==> src/rtl/cfg_load_ctrl.sv <==
// Purpose: serial configuration loader; synchronises SpiCk/SpiDat/SpiCs, frames and
//          parity-checks one CFG_W-bit word (MSB first, plus one even-parity bit) and commits it.
// Latency: CfgWe_o/Cfg_o update 3 Clk_i edges after the first edge that samples SpiCs_ani high.
// Backpressure: none; the serial master must respect the minimum SpiCk phase and data setup/hold.
//
// Ports:
//   Clk_i, Rst_ni          system clock, async-assert active-low reset
//   SpiCk_ai, SpiDat_ai    asynchronous serial clock (rising-edge sampled) and data
//   SpiCs_ani              asynchronous active-low frame select
//   ErrClr_i               synchronous clear of the sticky error flag
//   Cfg_o, CfgWe_o         committed word and its one-cycle write strobe
//   FsmHold_o              hold request while loading or before the first valid word
//   CfgValid_o, Err_o      a word has been committed since reset; sticky frame error
module cfg_load_ctrl #(
    parameter int CFG_W   = 32,
    parameter int TIMEOUT = 1023
) (
    input  logic             Clk_i,
    input  logic             Rst_ni,
    input  logic             SpiCk_ai,
    input  logic             SpiDat_ai,
    input  logic             SpiCs_ani,
    input  logic             ErrClr_i,
    output logic [CFG_W-1:0] Cfg_o,
    output logic             CfgWe_o,
    output logic             FsmHold_o,
    output logic             CfgValid_o,
    output logic             Err_o
);

    localparam int BC_W = $clog2(CFG_W + 3);
    localparam int IC_W = $clog2(TIMEOUT + 1);
    localparam logic [BC_W-1:0] BC_FULL = BC_W'(CFG_W + 1);  // data bits + parity bit
    localparam logic [BC_W-1:0] BC_MAX  = BC_W'(CFG_W + 2);  // saturated: overflow marker
    localparam logic [IC_W-1:0] IC_LAST = IC_W'(TIMEOUT - 1);

    typedef enum logic [2:0] {IDLE, SHIFT, CHECK, COMMIT, ERROR} state_t;

    state_t            state_q, state_nxt;
    // Synchroniser chain, bit order {cs, dat, ck}
    logic [2:0]        meta_q, sync_q, hist_q;
    logic [CFG_W:0]    shift_q, shift_nxt;
    logic [BC_W-1:0]   bit_cnt_q, bit_cnt_nxt;
    logic [IC_W-1:0]   idle_cnt_q, idle_cnt_nxt;
    logic              ck_rise, cs_rise, cs_fall, cs_s, dat_s;
    logic              commit, err_set, valid_nxt;

    assign ck_rise = sync_q[0] & ~hist_q[0];
    assign cs_rise = sync_q[2] & ~hist_q[2];
    assign cs_fall = ~sync_q[2] & hist_q[2];
    assign cs_s    = sync_q[2];
    // Data history is aligned with the last low sample of SpiCk, i.e. the value
    // present just before the rising edge; the setup/hold window covers it.
    assign dat_s   = hist_q[1];

    always_ff @(posedge Clk_i or negedge Rst_ni) begin
        if (!Rst_ni) begin
            state_q <= IDLE;
        end else begin
            state_q <= state_nxt;
        end
    end

    always_comb begin
        state_nxt    = state_q;
        shift_nxt    = shift_q;
        bit_cnt_nxt  = bit_cnt_q;
        idle_cnt_nxt = idle_cnt_q;
        commit       = 1'b0;
        err_set      = 1'b0;
        case (state_q)
            IDLE: begin
                if (cs_fall) begin
                    bit_cnt_nxt  = '0;
                    idle_cnt_nxt = '0;
                    state_nxt    = SHIFT;
                end
            end
            SHIFT: begin
                // CS rise wins over a coincident SpiCk rise: that bit is dropped.
                if (cs_rise) begin
                    state_nxt = CHECK;
                end else if (ck_rise && !cs_s) begin
                    shift_nxt    = {shift_q[CFG_W-1:0], dat_s};
                    idle_cnt_nxt = '0;
                    if (bit_cnt_q != BC_MAX) begin
                        bit_cnt_nxt = bit_cnt_q + 1'b1;
                    end
                end else if (idle_cnt_q == IC_LAST) begin
                    // Counter reaches TIMEOUT on the same edge the frame aborts.
                    idle_cnt_nxt = idle_cnt_q + 1'b1;
                    err_set      = 1'b1;
                    state_nxt    = ERROR;
                end else begin
                    idle_cnt_nxt = idle_cnt_q + 1'b1;
                end
            end
            CHECK: begin
                if ((bit_cnt_q == BC_FULL) && !(^shift_q)) begin
                    commit    = 1'b1;
                    state_nxt = COMMIT;
                end else begin
                    err_set   = 1'b1;
                    state_nxt = IDLE;
                end
            end
            COMMIT: begin
                state_nxt = IDLE;
            end
            ERROR: begin
                if (cs_s) begin
                    state_nxt = IDLE;
                end
            end
            default: begin
                state_nxt = IDLE;
            end
        endcase
    end

    assign valid_nxt = CfgValid_o | commit;

    always_ff @(posedge Clk_i or negedge Rst_ni) begin
        if (!Rst_ni) begin
            meta_q     <= '0;
            sync_q     <= '0;
            hist_q     <= '0;
            shift_q    <= '0;
            bit_cnt_q  <= '0;
            idle_cnt_q <= '0;
            Cfg_o      <= '0;
            CfgWe_o    <= 1'b0;
            FsmHold_o  <= 1'b1;
            CfgValid_o <= 1'b0;
            Err_o      <= 1'b0;
        end else begin
            meta_q     <= {SpiCs_ani, SpiDat_ai, SpiCk_ai};
            sync_q     <= meta_q;
            hist_q     <= sync_q;
            shift_q    <= shift_nxt;
            bit_cnt_q  <= bit_cnt_nxt;
            idle_cnt_q <= idle_cnt_nxt;
            CfgWe_o    <= commit;
            if (commit) begin
                Cfg_o <= shift_q[CFG_W:1];
            end
            CfgValid_o <= valid_nxt;
            FsmHold_o  <= (state_nxt != IDLE) | ~valid_nxt;
            // Set has priority over a same-cycle clear.
            Err_o      <= err_set | (Err_o & ~ErrClr_i);
        end
    end

endmodule

==> config.mk <==
export PLATFORM = ihp-sg13g2
export DESIGN_NAME = cfg_load_ctrl
export DESIGN_NICKNAME = d
export VERILOG_FILES = /design/src/rtl/cfg_load_ctrl.sv
export SDC_FILE = /design/constraint.sdc
export NUM_CORES = 1
export LEC_CHECK = 0
export BUFFER_PORTS_ARGS = -buffer_cell sg13g2_buf_2
export CORE_UTILIZATION = 58
export DETAILED_ROUTE_END_ITERATION = 16
export GPL_ROUTABILITY_DRIVEN = 0
export PLACE_DENSITY = 0.82
export SYNTH_ARGS = -nofsm -noshare
export SYNTH_HDL_FRONTEND = slang
export SYNTH_SLANG_ARGS = --single-unit
==> constraint.sdc <==
create_clock -name Clk_i -period 2.04 [get_ports Clk_i]
set_input_delay 0 -clock Clk_i [delete_from_list [all_inputs] [get_ports Clk_i]]
set_output_delay 0 -clock Clk_i [all_outputs]
set_load 0.02 [all_outputs]
==> results.ini, run 1 <==
[timing]
finalCritPeriodShare_pct = 81.9
setup_viol = 0
clock.fmax_ghz = 0.599
drv_fanout = 1
hold_violations = 0
slew_violations = 0
period_minus_slack_ns = 1.67
skew_ns = 0.00258
timing.hold.ws_ns = 0.113
worst_pin_slew_ns = 0.343
final.setup.worst_slack_ns = 0.370
fin_tns_setup_ns = 0
rsz0062_at_grt = no
slew_headroom_pct = 86.3

[floorplanning]
die_h_um = 150
tap_cells = 0
dieArea_um2 = 22500
initial_core_util_pct = 59.2
rows = 30
io_pins = 42
die_w_um = 150
core_um2 = 13000

[layout]
postLayoutCellArea_um2 = 8640
final_cells = 415
seq_area_um2 = 4750
syn2layout_area_growth_pct = 12.8
multi_input_area_um2 = 2710
drive_gt1_share_pct = 21.4
fillers = 571
nets = 408
antenna_cells = 0

[status]
violations = max-fanout violations
status = complete, but fails checks

[setup_path]
critPathMaxStageDelay_ns = 0.23
cp_top_family = XOR/XNOR gates
critPathBufInv = 1
arrival_ns = 1.90
worstPathRequired_ns = 2.27
path_class = reg -> reg
start_kind = flip-flop
critPathSlowestCell = buf_1
crit_chain = xnor2_1, xnor2_1, xnor2_1, xnor2_1, xnor2_1, mux2_2, buf_1, mux2_2
critPathMostFrequentCell = xnor2_1
r2r_slack_ns = 0.37
end_kind = flip-flop
worstPathMaxFanout = 8

[power_and_ir_drop]
irDropWorstVdd_mv = 3.08
power.density_nw_per_um2 = 483
leakage_uw = 0.332

[routing]
avgRoutedWirePerCell_um = 25.7
drt_first_pass_iters = 5
wirelength_mm = 10.7
detail-route-antenna-nets = 0
route.detailed.drc = 0
drtIter0Drc = 135
vias = 2484
vias_per_cell = 5.99

[logic_synthesis]
syn_nets = 325
syn_avg_cell_area_um2 = 24.0
synthCells = 319
synth.distinct_cells = 28
yosys_warnings = 1
synth_area_leaders = dfrbpq_1 62%, mux2_1 9.5%, mux2_2 7.6%
syn_area_um2 = 7670
synth.top_cell.area_share_pct = 62.0
yosysTopAreaCell = dfrbpq_1
ys_seq_area_share_pct = 62.0
synth-seq-cells = 97

[clocking]
path_clk_slew_ns = 0.04
clock_path_buffers = 2
clock-root-buffer = buf_4
postCtsSetupBuffers = 0
clock-sinks = 97
cts-buffers-inserted = 17
cts_max_level = 4
insertion_delay_ns = 0.35
cts_tree = built

[grt]
grt_max_degree = 17
grt_pass1_wl_mm = 17.6
grt_use_total_pct = 7.09
first_global_vias = 2697
antenna_found_initial = 0
grt_overflow = 0

[placement]
place_area_um2 = 8090
dp_hpwl_mm = 7.88
pre_cts_slack_ns = 0.358
numPortBuffers = 41
dp.cells = 378

[flow_run]
cap_violations = 0

[min_path]
hold_class = in -> reg

-- kinds of logic (layout without fill, tap and decap cells) --
group / count (synthesis) / count (layout) / share of synthesized area, %
xor gates and xnor gates: 36 / 36 / 6.82
AOI/OAI and AO/OA: 28 / 28 / 3.36
DFF: 97 / 97 / 62.0
muxes: 69 / 69 / 17.0
and+or+nand+nor: 71 / 71 / 8.14
buffers and inverters: 18 / 114 / 2.67
-- cell type report --
type | instances | share of cell area (%)
sequential | 97 | 55.0
multi-input combinational | 204 | 31.3
timing repair buffer | 75 | 7.77
clock buffer | 17 | 4.53
clock inverter | 15 | 0.945
inverter | 7 | 0.441
-- metrics by stage --
step           power, µW  util [%]
2_1_floorplan       3000         -
3_3_place_gp        3080      62.4
3_5_place_dp        3090      62.4
4_1_cts             4190      66.7
5_1_grt             4310      66.7
6_report            4170      66.7
-- sequential cells by signal (all words and copies together), names as in the netlist --
register    count
shift_q        33
bit_cnt_q       6
hist_q          3
CfgValid_o      1
sync_q          3
CfgWe_o         1
Cfg_o          32
state_q         3
idle_cnt_q     10
Err_o           1
meta_q          3
FsmHold_o       1
-- what timing repair did --
| item | CTS | global route |
|---|---|---|
| hold buffers | 5 | 0 |
| hold endpoints to repair | 6 | 0 |
| gates resized for setup | 0 | 0 |
-- synth_stat cells --
cell	count
or2_1	1
buf_16	1
nor2_1	19
nor2_2	1
nand3_1	6
xor2_1	5
nor2b_1	2
nor3_1	1
and2_1	3
a21o_1	1
mux2_1	40
and3_1	2
nand3b_1	1
buf_1	7
o21ai_1	20
a21oi_1	7
nand2b_1	9
nand2_1	16
and4_1	2
dfrbpq_1	97
inv_1	7
xnor2_1	31
nand4_1	3
mux2_2	29
or4_1	1
buf_8	3
nor4_1	3
or3_1	1
-- cell usage in the layout (no fill, tap or decap), types with 6 or more instances in the layout --
cell type,count
a21oi_1,7
buf_2,41
nand2_1,16
nand3_1,6
nor2_1,19
mux2_2,29
nand2b_1,9
inv_1,22
dfrbpq_1,97
buf_8,16
xnor2_1,31
o21ai_1,20
buf_1,28
mux2_1,40
-- per-layer routing --
layer   GRT usage (%)  vias to the layer above  routed length, µm
Metal1              -                     1356                  -
Metal2           18.7                     1114               6330
Metal5              0                        -                  0
Metal3           10.6                       14               4290
Metal4              0                        0                 65
-- report_power, final --
part | switching, µW | total, µW | internal [µW]
registers | 53.7 | 2720 | 2670
logic | 180 | 349 | 170
clock network | 485 | 1100 | 615
total | 718 | 4170 | 3460
-- final timing paths --
check / start / to / depth (start not counted)
worst max-delay path: shift_q[4]$_DFFE_PN0P_ / Cfg_o[2]$_DFFE_PN0P_ / 8
max in group asynchronous: Rst_ni / Cfg_o[6]$_DFFE_PN0P_ / 5
worst max register to register: shift_q[4]$_DFFE_PN0P_ / Cfg_o[2]$_DFFE_PN0P_ / 8
worst min-delay path: SpiDat_ai / meta_q[1]$_DFF_PN0_ / 2
worst min register to register: meta_q[1]$_DFF_PN0_ / sync_q[1]$_DFF_PN0_ / 0
min in group asynchronous: Rst_ni / meta_q[1]$_DFF_PN0_ / 2
(Power assumes the default switching activity.)
==> run 2: changes to the inputs <==
--- a/config.mk
+++ b/config.mk
@@ -5,11 +5,12 @@
 export SDC_FILE = /design/constraint.sdc
 export NUM_CORES = 1
 export LEC_CHECK = 0
+export ABC_AREA = 1
 export BUFFER_PORTS_ARGS = -buffer_cell sg13g2_buf_2
 export CORE_UTILIZATION = 58
 export DETAILED_ROUTE_END_ITERATION = 16
 export GPL_ROUTABILITY_DRIVEN = 0
-export PLACE_DENSITY = 0.82
+export PLACE_DENSITY = 0.81
 export SYNTH_ARGS = -nofsm -noshare
 export SYNTH_HDL_FRONTEND = slang
 export SYNTH_SLANG_ARGS = --single-unit
==> constraint.sdc (replaced) <==
create_clock -name Clk_i -period 1.62 [get_ports Clk_i]
set_input_delay 0 -clock Clk_i [delete_from_list [all_inputs] [get_ports Clk_i]]
set_output_delay 0 -clock Clk_i [all_outputs]
set_load 0.02 [all_outputs]
==> run 2 against run 1 <==
  * The run still ends with max-fanout violations unresolved
  * Synthesized area increased by 2.7%
  * Count of clock-buffer cells in the layout stayed put
  * Clock skew is 0.0022 ns higher
  * Largest power group unchanged
==> results.ini, run 2 <==
[logic_synthesis]
synth_compound_area_share_pct = 3.04  ; -0.32 points
synth-xor-area-share_pct = 5.90  ; -0.92 points
syn_avg_cell_area_um2 = 19.3  ; -20%
synth_comb_area_leader = simple AND/OR/NAND/NOR gates
syn_area_um2 = 7870  ; +2.7%
dominantRegCellSynth = dfrbpq_1
synth_area_leaders = dfrbpq_1 60%, nand2_1 8.3%, mux2_1 7.1%
synthSimpleGateAreaFrac_pct = 18.5  ; +10 points
ys_seq_area_share_pct = 60.4  ; -1.6 points
yosysTopAreaCell = dfrbpq_1
synth-seq-cells = 97  ; unchanged
synth.distinct_cells = 27  ; -3.6%
synth_mux_area_share_pct = 7.65  ; -9.4 points
synth.top_cell.area_share_pct = 60.4  ; -1.6 points
yosysMostFrequentCell = dfrbpq_1
synthTopCellsByCount = 97 x dfrbpq_1, 90 x nand2_1, 41 x nand3_1
yosys_warnings = 1  ; unchanged
syn_nets = 414  ; +27%
synthCells = 408  ; +28%

[floorplanning]
core_um2 = 13200  ; +1.7%
rows = 30  ; unchanged
initial_core_util_pct = 59.8  ; +0.59 points
tap_cells = 0  ; unchanged
die_w_um = 152  ; +1.0%
io_pins = 42  ; unchanged
dieArea_um2 = 23000  ; +2.1%
die_h_um = 152  ; +1.0%

[timing]
timing.hold.ws_ns = 0.126  ; +0.0124 ns
fin_tns_setup_ns = 0  ; unchanged
skew_ns = 0.00481  ; +0.00224 ns
finalCritPeriodShare_pct = 94.4  ; +13 points
hold_violations = 0  ; unchanged
setup_viol = 0  ; unchanged
drv_fanout = 1  ; unchanged
clock.fmax_ghz = 0.654  ; +9.2%
worst_pin_slew_ns = 0.261  ; -0.0812 ns
rsz0062_at_grt = yes
slew_headroom_pct = 89.6  ; +3.2 points
period_minus_slack_ns = 1.53  ; -0.141 ns
slew_violations = 0  ; unchanged

[routing]
route.metal3.wl_mm = 4.98  ; +16%
wirelength_mm = 12.2  ; +14%
drtIter0Drc = 191  ; +41%
drt_first_pass_iters = 4  ; -1
vias = 3164  ; +27%
vias_per_cell = 6.05  ; +1.1%
top_layer_used = Metal5
wl_metal2_mm = 6.71  ; +6.0%
avgRoutedWirePerCell_um = 23.4  ; -9.2%
wl_metal4_um = 509  ; +680%
route.detailed.drc = 0  ; unchanged
detail-route-antenna-nets = 0  ; unchanged

[grt]
grt_pass1_wl_mm = 20.4  ; +16%
grt_overflow = 0  ; unchanged
antenna_found_initial = 0  ; unchanged
grt_use_total_pct = 7.57  ; +0.48 points
grt_max_degree = 17  ; unchanged
first_global_vias = 3260  ; +21%

[layout]
final_common_cell = nand2_1
syn2layout_area_growth_pct = 15.6
antenna_cells = 0  ; unchanged
top_register = shift_q
nets = 516  ; +26%
reg_top3 = shift_q (33), Cfg_o (32), idle_cnt_q (10)
postLayoutCellArea_um2 = 9100  ; +5.3%
layout_common_cells = 88 x nand2_1, 86 x dfrbpq_1, 50 x buf_2, 45 x inv_1, 41 x nand3_1
largest_reg_flops = 33  ; unchanged
drive_gt1_share_pct = 18.9  ; -2.5 points

[min_path]
hold_class = in -> reg
holdCritStartpoint = SpiCs_ani
hold_depth = 2  ; unchanged
hold_end = meta_q[2]$_DFF_PN0_

[setup_path]
critPathMostFrequentCell = nand2_1
worstPathMaxFanout = 8  ; unchanged
timing.rr.start = shift_q[14]$_DFFE_PN0P_
critPathMaxStageDelay_ns = 0.22  ; about the same
worstPathRequired_ns = 1.84  ; -0.43 ns
reg2reg_to = Cfg_o[7]$_DFFE_PN0P_
path_class = reg -> reg
end_kind = flip-flop
r2r_cells = 11  ; +3
r2r_slack_ns = 0.09  ; -0.28 ns
start_kind = flip-flop
arrival_ns = 1.75  ; -0.15 ns
crit_chain = xnor2_1, xor2_1, nand3_1, nand2_1, nand2_2, nand3_1, nand4_1, buf_2, buf_2, nand2_1, nand2_1
critPathSlowestCell = dfrbpq_1

[power_and_ir_drop]
leakage_uw = 0.312  ; -5.8%
irDropWorstVdd_mv = 8.52  ; +180%
power.density_nw_per_um2 = 581  ; +20%
finalPower_uw = 5290  ; +27%

[clocking]
clock-root-buffer = buf_4
clock-sinks = 97  ; unchanged
cts-buffers-inserted = 17  ; unchanged
cts_tree = built
clock_path_buffers = 2  ; unchanged
cts_max_level = 4  ; unchanged
insertion_delay_ns = 0.33  ; -0.02 ns
path_clk_slew_ns = 0.04  ; about the same

[status]
status = complete, but fails checks
violations = max-fanout violations

[placement]
place_area_um2 = 8390  ; +3.7%
numPortBuffers = 41  ; unchanged
dp_hpwl_mm = 8.73  ; +11%

[flow_run]
cap_violations = 0  ; unchanged

run 2: per-layer routing:
metal / up-vias / GRT usage, %
Metal1: 1634 / -
Metal2: 1449 / 20.5
Metal3: 79 / 10.9
Metal4: 2 / 0.138
Metal5: - / 0
run 2: worst max-delay path by stage:
stage / start / end / cells past startpoint
3_5_place_dp: shift_q[8]$_DFFE_PN0P_ / Cfg_o[4]$_DFFE_PN0P_ / 14
6_report: shift_q[14]$_DFFE_PN0P_ / Cfg_o[7]$_DFFE_PN0P_ / 11
4_1_cts: shift_q[10]$_DFFE_PN0P_ / Cfg_o[4]$_DFFE_PN0P_ / 14
5_1_grt: shift_q[9]$_DFFE_PN0P_ / Cfg_o[14]$_DFFE_PN0P_ / 14
3_3_place_gp: shift_q[31]$_DFFE_PN0P_ / Cfg_o[4]$_DFFE_PN0P_ / 10
2_1_floorplan: shift_q[8]$_DFFE_PN0P_ / Cfg_o[7]$_DFFE_PN0P_ / 14
run 2: cell type report:
| type | count | area (µm²) |
|---|---|---|
| Sequential cell | 97 | 4770 |
| Fill cell | 586 | 4070 |
| Multi-Input combinational cell | 267 | 2780 |
| Timing Repair Buffer | 96 | 913 |
| Clock buffer | 17 | 392 |
| Inverter | 31 | 171 |
| Clock inverter | 15 | 81.6 |
run 2: critical path, delay by kind of cell (launching register included):
family	cells	cell delay, ns
xor gates and xnor gates	2	0.28
DFF	1	0.22
buffers and inverters	2	0.27
and+or+nand+nor	7	0.65
run 2: what timing repair did:
action / 4_1_cts / 5_1_grt
cloned: 0 / 0
pin swaps: 1 / 14
hold endpoints to repair: 5 / 0
hold buffers: 5 / 0
resized for setup: 1 / 25
setup buffers: 1 / 9
setup endpoints to repair: 9 / 38
run 2: logic make-up after synthesis:
family	Yosys count
mux	33
buf+inv	44
simple gates	176
flops	97
xor+xnor	32
compound gates	26
run 2: power breakdown:
group | internal (µW) | switching, µW | total, µW
clock network | 772 | 588 | 1360
logic | 199 | 270 | 469
registers | 3390 | 69.3 | 3460
run 2: metrics by stage:
| step | worst slack [ns] | std cells | util (%) |
|---|---|---|---|
| 6_report | 0.0908 | 523 | 69.1 |
| 4_1_cts | 0.0124 | 514 | 68.0 |
| 5_1_grt | -0.0120 | 523 | 69.1 |
| 2_1_floorplan | 0.342 | 408 | - |
| 3_5_place_dp | -0.00933 | 476 | 63.7 |
| 3_3_place_gp | 0.0938 | 476 | 63.7 |
